File: src/rtl/control_unit.sv
// Main decoder: turns the 6-bit instruction opcode into registered datapath
// control strobes. Decode is captured on an enabled rising edge (one-cycle
// latency); a low enable freezes every output. Opcodes outside the supported
// set decode to an all-zero NOP, including the forwarded ALU opcode.
module control_unit (
  input  logic       i_clock,
  input  logic       i_reset,
  input  logic       i_enable,
  input  logic [5:0] i_opcode,
  output logic       o_reg_dest,
  output logic [5:0] o_alu_op,
  output logic       o_alu_src,
  output logic       o_mem_read,
  output logic       o_mem_write,
  output logic       o_branch,
  output logic       o_reg_write,
  output logic       o_mem_to_reg,
  output logic       o_byte_en,
  output logic       o_halfword_en,
  output logic       o_word_en
);

  localparam logic [5:0] OP_RTYPE = 6'h00;
  localparam logic [5:0] OP_BEQ   = 6'h04;
  localparam logic [5:0] OP_BNE   = 6'h05;
  localparam logic [5:0] OP_ADDI  = 6'h08;
  localparam logic [5:0] OP_SLTI  = 6'h0a;
  localparam logic [5:0] OP_ANDI  = 6'h0c;
  localparam logic [5:0] OP_ORI   = 6'h0d;
  localparam logic [5:0] OP_XORI  = 6'h0e;
  localparam logic [5:0] OP_LUI   = 6'h0f;
  localparam logic [5:0] OP_LB    = 6'h20;
  localparam logic [5:0] OP_LH    = 6'h21;
  localparam logic [5:0] OP_LHU   = 6'h22;
  localparam logic [5:0] OP_LW    = 6'h23;
  localparam logic [5:0] OP_LWU   = 6'h24;
  localparam logic [5:0] OP_LBU   = 6'h25;
  localparam logic [5:0] OP_SB    = 6'h28;
  localparam logic [5:0] OP_SH    = 6'h29;
  localparam logic [5:0] OP_SW    = 6'h2b;

  logic       regDest_d,    regDest_q;
  logic [5:0] aluOp_d,      aluOp_q;
  logic       aluSrc_d,     aluSrc_q;
  logic       memRead_d,    memRead_q;
  logic       memWrite_d,   memWrite_q;
  logic       branch_d,     branch_q;
  logic       regWrite_d,   regWrite_q;
  logic       memToReg_d,   memToReg_q;
  logic       byteEn_d,     byteEn_q;
  logic       halfwordEn_d, halfwordEn_q;
  logic       wordEn_d,     wordEn_q;

  // Combinational decode of the opcode; everything defaults to the NOP pattern
  // so unknown opcodes fall through with no side effects.
  always_comb begin
    regDest_d    = 1'b0;
    aluOp_d      = 6'h00;
    aluSrc_d     = 1'b0;
    memRead_d    = 1'b0;
    memWrite_d   = 1'b0;
    branch_d     = 1'b0;
    regWrite_d   = 1'b0;
    memToReg_d   = 1'b0;
    byteEn_d     = 1'b0;
    halfwordEn_d = 1'b0;
    wordEn_d     = 1'b0;
    case (i_opcode)
      OP_RTYPE: begin
        aluOp_d    = i_opcode;
        regDest_d  = 1'b1;
        regWrite_d = 1'b1;
      end
      OP_BEQ, OP_BNE: begin
        aluOp_d  = i_opcode;
        branch_d = 1'b1;
      end
      OP_ADDI, OP_SLTI, OP_ANDI, OP_ORI, OP_XORI, OP_LUI: begin
        aluOp_d    = i_opcode;
        aluSrc_d   = 1'b1;
        regWrite_d = 1'b1;
      end
      OP_LB, OP_LH, OP_LHU, OP_LW, OP_LWU, OP_LBU: begin
        aluOp_d      = i_opcode;
        aluSrc_d     = 1'b1;
        memRead_d    = 1'b1;
        regWrite_d   = 1'b1;
        memToReg_d   = 1'b1;
        byteEn_d     = (i_opcode == OP_LB)  || (i_opcode == OP_LBU);
        halfwordEn_d = (i_opcode == OP_LH)  || (i_opcode == OP_LHU);
        wordEn_d     = (i_opcode == OP_LW)  || (i_opcode == OP_LWU);
      end
      OP_SB, OP_SH, OP_SW: begin
        aluOp_d      = i_opcode;
        aluSrc_d     = 1'b1;
        memWrite_d   = 1'b1;
        byteEn_d     = (i_opcode == OP_SB);
        halfwordEn_d = (i_opcode == OP_SH);
        wordEn_d     = (i_opcode == OP_SW);
      end
      default: begin
        aluOp_d = 6'h00;
      end
    endcase
  end

  // Output registers: reset clears immediately, enable gates the capture of a new decode.
  always_ff @(posedge i_clock or posedge i_reset) begin
    if (i_reset) begin
      regDest_q    <= 1'b0;
      aluOp_q      <= 6'h00;
      aluSrc_q     <= 1'b0;
      memRead_q    <= 1'b0;
      memWrite_q   <= 1'b0;
      branch_q     <= 1'b0;
      regWrite_q   <= 1'b0;
      memToReg_q   <= 1'b0;
      byteEn_q     <= 1'b0;
      halfwordEn_q <= 1'b0;
      wordEn_q     <= 1'b0;
    end else if (i_enable) begin
      regDest_q    <= regDest_d;
      aluOp_q      <= aluOp_d;
      aluSrc_q     <= aluSrc_d;
      memRead_q    <= memRead_d;
      memWrite_q   <= memWrite_d;
      branch_q     <= branch_d;
      regWrite_q   <= regWrite_d;
      memToReg_q   <= memToReg_d;
      byteEn_q     <= byteEn_d;
      halfwordEn_q <= halfwordEn_d;
      wordEn_q     <= wordEn_d;
    end
  end

  assign o_reg_dest    = regDest_q;
  assign o_alu_op      = aluOp_q;
  assign o_alu_src     = aluSrc_q;
  assign o_mem_read    = memRead_q;
  assign o_mem_write   = memWrite_q;
  assign o_branch      = branch_q;
  assign o_reg_write   = regWrite_q;
  assign o_mem_to_reg  = memToReg_q;
  assign o_byte_en     = byteEn_q;
  assign o_halfword_en = halfwordEn_q;
  assign o_word_en     = wordEn_q;

endmodule

File: config.mk
export PLATFORM = asap7
export DESIGN_NAME = control_unit
export DESIGN_NICKNAME = d
export VERILOG_FILES = /design/src/rtl/control_unit.sv
export SDC_FILE = /design/constraint.sdc
export NUM_CORES = 1
export LEC_CHECK = 0
export ABC_AREA = 1
export BUFFER_PORTS_ARGS = -buffer_cell BUFx4_ASAP7_75t_R
export CELL_PAD_IN_SITES_DETAIL_PLACEMENT = 0
export CELL_PAD_IN_SITES_GLOBAL_PLACEMENT = 2
export CORE_ASPECT_RATIO = 0.7
export CORE_MARGIN = 1
export CORE_UTILIZATION = 34
export CORNER = WC
export CTS_CLUSTER_SIZE = 12
export DETAILED_ROUTE_END_ITERATION = 8
export PLACE_DENSITY = 0.86
export SLEW_MARGIN = 20
export SYNTH_ARGS = -nofsm -noshare
export SYNTH_HDL_FRONTEND = slang
export SYNTH_SLANG_ARGS = --single-unit
File: constraint.sdc
# times in ps, capacitances in fF
create_clock -name i_clock -period 290 [get_ports i_clock]
set_input_delay 14.5 -clock i_clock [delete_from_list [all_inputs] [get_ports i_clock]]
set_output_delay 14.5 -clock i_clock [all_outputs]
set_load 5 [all_outputs]
# Word-level counts from Yosys, hierarchy flattened
# Cells that the tools add are included.
classes:
  bitwise: 0
  multipliers: 0
  div_mod_pow: 0
  muxes: 10
  n_eq_ne: 17
  addsub: 0
  order_cmp: 0
  n_shift: 0
  n_reduce_logical: 10
op_table:
  columns: ["cell", "n"]
  rows:
  - ["$eq A6 B6 Y1 const B", 9]
  - ["$eq A6 B4 Y1 const B", 6]
  - ["$reduce_or A18 Y1", 1]
  - ["$reduce_or A15 Y1", 1]
  - ["$reduce_or A13 Y1", 1]
  - ["$eq A6 B3 Y1 const B", 2]
  - ["$logic_not A6 Y1", 1]
  - ["$mux W1", 6]
  - ["$mux W6", 1]
  - ["$pmux W1 S2", 3]
  - ["$reduce_or A6 Y1", 1]
  - ["$logic_or A1 B1 Y1", 3]
  - ["$reduce_or A3 Y1", 1]
  - ["$reduce_or A2 Y1", 1]
word_totals:
  romBits: 0
  latchBits: 0
  out_inout_bits: 16
  reg_bits: 15
  mem_count: 0
  elab_cells: 47
  mem_bits_rw: 0

# Longest topological paths before layout
# Gate-level depths: netlist (run 1).
depth:
  depth_word: 3
  depth_mapped: 7
  depth_no_buf: 7

# Worst setup path after synthesis (run 1)
# OpenSTA, ideal clock, no wires.
synth_timing:
  path_type: "input to register"
  startpoint: "input i_opcode[4]"
  endpoint: "register aluOp_q[0] (netlist: o_alu_op[0])"
  path_buffers: 0
  setup_ps: 36.7
  required_time_ps: 253.3
  arrival_ps: 205.3
  setup_slack_ps: 48.0
  path_stages: 7
  cell_sequence: "INVx2 -> NAND2x2 -> INVx1 -> OAI21x1 -> NAND3x1 -> OAI21x1 -> NAND2x1"
synth_between:
  elab_chain_cells: 3
synth_rtl:
  columns: ["element", "line", "source"]
  rows:
  - ["start, declared", "9", "input logic [5:0] i_opcode,"]
  - ["$eq A6 B6 Y1, or another cell as far along", "68", "case (i_opcode)"]
  - ["$reduce_or A18 Y1 (no source line) (*)", null, null]
  - ["$mux W6 (*)", "68", null]
  - ["end signal, assigned", "123", "aluOp_q <= aluOp_d;"]
  - ["end, declared", "43", "logic [5:0] aluOp_d, aluOp_q;"]
# Mark *: on every way between the ends. The rest lies on a longest branch, timed or not.
# A chain may end at the register's enable or synchronous reset.

# Worst setup path after layout (run 1)
layout_timing:
  startpoint: "register memToReg_q (netlist: o_mem_to_reg)"
  endpoint: "output o_mem_to_reg"
layout_rtl:
  columns: ["element", "line", "source"]
  rows:
  - ["start, declared", "49", "logic memToReg_d, memToReg_q;"]
  - ["start signal, assigned", "129", "memToReg_q <= memToReg_d;"]
  - ["end, declared", "17", "output logic o_mem_to_reg,"]
# No word-level cell between the ends.

==> flow_metrics.tcl, run 1 <==
set metrics [dict create \
    fin_skew_ps 0 \
    layout_common_cells "INVx1, BUFx4, NAND2x1, NOR2x1, BUFx2" \
    cts-resized-gates 0 \
    finalHoldViolCount 0 \
    critPathMaxStageDelay_ps 104 \
    rows 20 \
    cts_sinks 14 \
    grt_pass1_vias 1140 \
    avgSynthCellArea_sq_um 0.1203 \
    synth_seq_area_share_pct 34.21 \
    cts_tree "built" \
    path_buf_inv 2 \
    worstMarginPinSlew_ps 182.5 \
    die-area_sq_um 77.07 \
    cp_max_fo 2 \
    synth.distinct_cells 20 \
    htree_levels 1 \
    pwr_density_cell_nw_per_um2 5111 \
    netlist_instances 129 \
    start_util_pct 35.70 \
    path_clk_slew_ps 41 \
    grt.total_usage_pct 4.942 \
    cts-root-buf "BUFx2" \
    grt_pass1_wl_microns 484 \
    core-area_sq_um 43.45 \
    netlist_area_sq_um 15.51 \
    fin_hold_ws_ps 1.086 \
    grt_max_degree 15 \
    ys_ff_latch 14 \
    clock_path_buffers 2 \
    rsz0062_at_grt "false" \
    hold_class "primary input to asynchronous set/reset pin" \
    route.antenna.remaining_nets 0 \
    period_needed_ps 253.9 \
    cp_top_family "flip-flops" \
    wl_per_cell_microns 1.256 \
    fill_cells 247 \
    dr.pass1.iters 2 \
    wl_microns 280 \
    drive_gt1_share_pct 33.88 \
    ios 25 \
    fin_ws_ps 36.12 \
    period_share_pct 87.54 \
    final_common_cell "INVx1" \
    cp.arrival_ps 239 \
    nNetsFinal 193 \
    setup_viol 0 \
    drtIter0Drc 8 \
    peakVddDrop_mv 1.775 \
    area_delta_synth_final_pct 35.90 \
    pre_cts_ws_ps -19.04 \
    postCtsSetupRepairBufs 0 \
    endpoint_kind "output port" \
    crit_slowest_cell "DFFASRHQNx1" \
    clk_latency_ps 61 \
    gp_congestion 0.4903 \
    die_w_microns 10.07 \
    critPathKind "flop to output port" \
    maxCapViolCount 0 \
    antenna_cells 0 \
    vias 1128 \
    die_h_microns 7.651 \
    dp_hpwl_microns 246.4 \
    drc_errors 0 \
    largest_reg_flops 5 \
    ys_warn_count 1 \
    crit_required_ps 276 \
    via_per_inst 5.058 \
    leakage_nw 230.3 \
    slew_violations 0 \
    start_kind "flop" \
    path_cells "INVx1 -> BUFx4" \
    status "finished, final reports clean" \
    hold_buffers 0 \
    numCtsBuffers 3 \
    grt_overflow 0 \
    port_buffers 23 \
    slew_headroom_pct 42.98 \
    max_freq_mhz 3939 \
]
[synth_stat cells (all sizes together)]
cell type,instances,area [sq um]
AND3,1,0.08748
NOR3,5,0.8019
OA21,2,0.2041
AND2,6,0.5249
BUF,4,0.2916
NOR2,22,1.983
TIELO,1,0.04374
INV,28,1.283
DFFASRHQN,14,5.307
AOI22,2,0.2916
NAND3,4,0.7727
NAND2,23,2.129
OAI21,10,1.166
OA22,1,0.1458
AO21,5,0.4374
TIEHI,1,0.04374
[per-stage QoR]
step / instances / area [sq um] / utilization [%] / setup TNS [ps] / total power, mW
6_report: 223 / 21.08 / 48.52 / 0 / 0.1078
5_1_grt: 223 / 21.08 / 48.52 / 0 / 0.1119
4_1_cts: 223 / 21.08 / 48.52 / 0 / 0.1089
3_5_place_dp: 219 / 20.69 / 47.62 / -67.30 / 0.07751
3_3_place_gp: 219 / 20.69 / 47.62 / -32.72 / 0.07721
2_1_floorplan: 142 / 16.08 / - / 0 / 0.06302
[worst reg2reg max path, delay by kind of cell, from the launching register on]
kind / cells / stage delay [ps]
DFF: 1 / 105
and+or+nand+nor: 2 / 58
AOI/OAI and AO/OA: 1 / 23
[cell type report]
| cell class | count | area, sq um | area share (%) |
|---|---|---|---|
| Timing Repair Buffer | 41 | 3.732 | 17.70 |
| Multi-Input combinational cell | 81 | 8.544 | 40.53 |
| Tie cell | 15 | 0.6561 | 3.112 |
| Tap cell | 40 | 1.166 | 5.532 |
| Clock buffer | 4 | 0.3937 | 1.867 |
| Sequential cell | 14 | 5.307 | 25.17 |
| Inverter | 28 | 1.283 | 6.086 |
[worst paths after layout]
check                      cells past startpoint  slack (ps)                     start                        to
max                                            2          36  o_mem_to_reg$_DFFE_PP0P_              o_mem_to_reg
min                                            2           1                   i_reset     o_byte_en$_DFFE_PP0P_
max reg2reg                                    3          77     o_alu_src$_DFFE_PP0P_     o_alu_src$_DFFE_PP0P_
min reg2reg                                    1          83  o_mem_to_reg$_DFFE_PP0P_  o_mem_to_reg$_DFFE_PP0P_
max in group asynchronous                      2         246                   i_reset   o_alu_op[3]$_DFFE_PP0P_
min in group i_clock                           4          14               i_opcode[3]   o_alu_op[3]$_DFFE_PP0P_
[where the power goes]
group,switching (mW),internal [mW]
sequential,0.00158,0.0337
combinational,0.0247,0.0162
clock,0.0141,0.0173
total,0.0404,0.0672
[cells by family (layout without fill, tap and decap cells)]
| family | Yosys count | after routing | share of synthesized area (%) |
|---|---|---|---|
| buf+inv | 32 | 73 | 10.15 |
| simple gates | 61 | 61 | 40.60 |
| compound gates | 20 | 20 | 14.47 |
| flops | 14 | 14 | 34.21 |
| other cells | 2 | 15 | 0.5639 |
[layer usage]
metal / vias up / GRT usage [%] / routed length (microns)
M6: 0 / 0 / 0
M5: 0 / 0.8418 / 8
M4: 11 / 3.100 / 28
M1: 477 / - / -
M3: 45 / 9.227 / 126
M7: - / 0 / 0
M2: 595 / 11.11 / 116
(Power assumes the default switching activity.)
==> inputs of run 2 (changes only) <==
--- a/config.mk
+++ b/config.mk
@@ -14,4 +14,5 @@
 export CORE_UTILIZATION = 34
 export CORNER = WC
+export CTS_CLUSTER_DIAMETER = 8
 export CTS_CLUSTER_SIZE = 12
 export DETAILED_ROUTE_END_ITERATION = 8
==> constraint.sdc (replaced) <==
# times in ps, capacitances in fF
create_clock -name i_clock -period 290 [get_ports i_clock]
set_input_delay 29 -clock i_clock [delete_from_list [all_inputs] [get_ports i_clock]]
set_output_delay 29 -clock i_clock [all_outputs]
set_load 5 [all_outputs]
==> run 2 against run 1 <==
  * Fmax fell by 5.9%
  * Clock power rose by 1%
  * Count of clock-buffer cells in the layout did not move
  * Routed wire length fell by 3.2%
  * Critical endpoint unchanged
  * Largest power group unchanged
  * Highest routed layer unchanged
==> flow_metrics.tcl, run 2 (synthesis results as in run 1) <==
set metrics [dict create \
    antenna_cells 0 \
    critPathKind "flop to output port" \
    area_delta_synth_final_pct 37.31 \
    core-area_sq_um 43.45 \
    clock_path_buffers 2 \
    final_cell_area_sq_um 21.30 \
    power.total_mw 0.1083 \
    htree_levels 1 \
    drtIter0Drc 10 \
    layout_common_cells "INVx1, BUFx2, BUFx4" \
    finalHoldViolCount 0 \
    crit_required_ps 261 \
    gp_congestion 0.4833 \
    leakage_nw 235.7 \
    start_kind "flop" \
    largest_reg_flops 5 \
    hold_class "primary input to asynchronous set/reset pin" \
    cts_sinks 14 \
    fill_cells 242 \
    cts-resized-gates 0 \
    r2r_start "o_alu_src$_DFFE_PP0P_" \
    peakVddDrop_mv 1.346 \
    clk_latency_ps 63 \
    die-area_sq_um 77.07 \
    cts-root-buf "BUFx2" \
    fin_skew_ps 0 \
    nNetsFinal 196 \
    fin_ws_ps 20.21 \
    cp_max_fo 2 \
    period_share_pct 93.03 \
    route.antenna.remaining_nets 0 \
    fin_util_pct 49.03 \
    status "finished, final reports clean" \
    period_needed_ps 269.8 \
    dp_hpwl_microns 243.1 \
    slew_headroom_pct 43.11 \
    via_per_inst 4.929 \
    rows 20 \
    cp.arrival_ps 241 \
    pwr_density_cell_nw_per_um2 5084 \
    rsz0062_at_grt "false" \
    hold_buffers 0 \
    r2r_cells 3 \
    reg2reg_to "o_alu_src$_DFFE_PP0P_" \
    setup_viol 0 \
    grt_pass1_wl_microns 469 \
    slew_violations 0 \
    grt_overflow 0 \
    port_buffers 23 \
    placed_area_sq_um 20.91 \
    grt_pass1_vias 1132 \
    endpoint_kind "output port" \
    numCtsBuffers 3 \
    grt_max_degree 15 \
    rrSetupSlack_ps 80 \
    pre_cts_ws_ps -26.34 \
    maxCapViolCount 0 \
    die_w_microns 10.07 \
    dr.pass1.iters 2 \
    wl_per_cell_microns 1.199 \
    fin_hold_ws_ps 15.74 \
    final_common_cell "INVx1" \
    wl_microns 271 \
    drive_gt1_share_pct 34.95 \
    die_h_microns 7.651 \
    cp-startpoint "o_mem_to_reg$_DFFE_PP0P_" \
    postCtsSetupRepairBufs 0 \
    drc_errors 0 \
    max_freq_mhz 3707 \
    ios 25 \
    start_util_pct 35.70 \
    worstMarginPinSlew_ps 182.1 \
    grt.total_usage_pct 4.787 \
    vias 1114 \
    path_clk_slew_ps 40 \
    cts_tree "built" \
]
[run 2: worst max-delay path: stages, from the launching register on]
cell	delay [ps]
DFFASRHQNx1	105
INVx1	25
BUFx4	47
[run 2: metal layers]
layer / GRT usage [%] / part of all wire [%] / wire [microns] / vias to the layer above
M2: 10.58 / 42 / 115 / 582
M5: 0.9540 / 3.3 / 9 / 0
M1: - / - / - / 483
M4: 2.833 / 8.1 / 22 / 13
M6: 0 / 0 / 0 / 0
M7: 0 / 0 / 0 / -
M3: 9.102 / 46 / 124 / 36
[run 2: report_power, final]
group | internal (mW) | switching [mW] | leakage [nW]
registers | 0.0337 | 0.00159 | 28.6
clock network | 0.0173 | 0.0145 | 6.13
logic | 0.0164 | 0.0246 | 201
[run 2: how the worst max path moves through the flow]
stage	endpoint	slack [ps]
after floorplan	o_alu_op[0]$_DFFE_PP0P_	33
after global placement	o_alu_op[3]$_DFFE_PP0P_	-22
after detailed placement	o_alu_op[0]$_DFFE_PP0P_	-26
after CTS	o_mem_read	18
after global routing	o_mem_to_reg	6
final	o_mem_to_reg	20
[run 2: per-stage QoR]
stage / setup TNS [ps] / std cells
after floorplan: 0 / 142
after global placement: -103.0 / 222
after detailed placement: -131.4 / 222
after CTS: 0 / 226
after global routing: 0 / 226
final: 0 / 226
[run 2: cell type report]
class	count	area, sq um	area share (%)
timing repair buffer	44	3.951	18.55
tie	15	0.6561	3.080
clock buffer	4	0.3937	1.848
sequential	14	5.307	24.91
tap	40	1.166	5.476
inverter	28	1.283	6.023
multi-input combinational	81	8.544	40.11
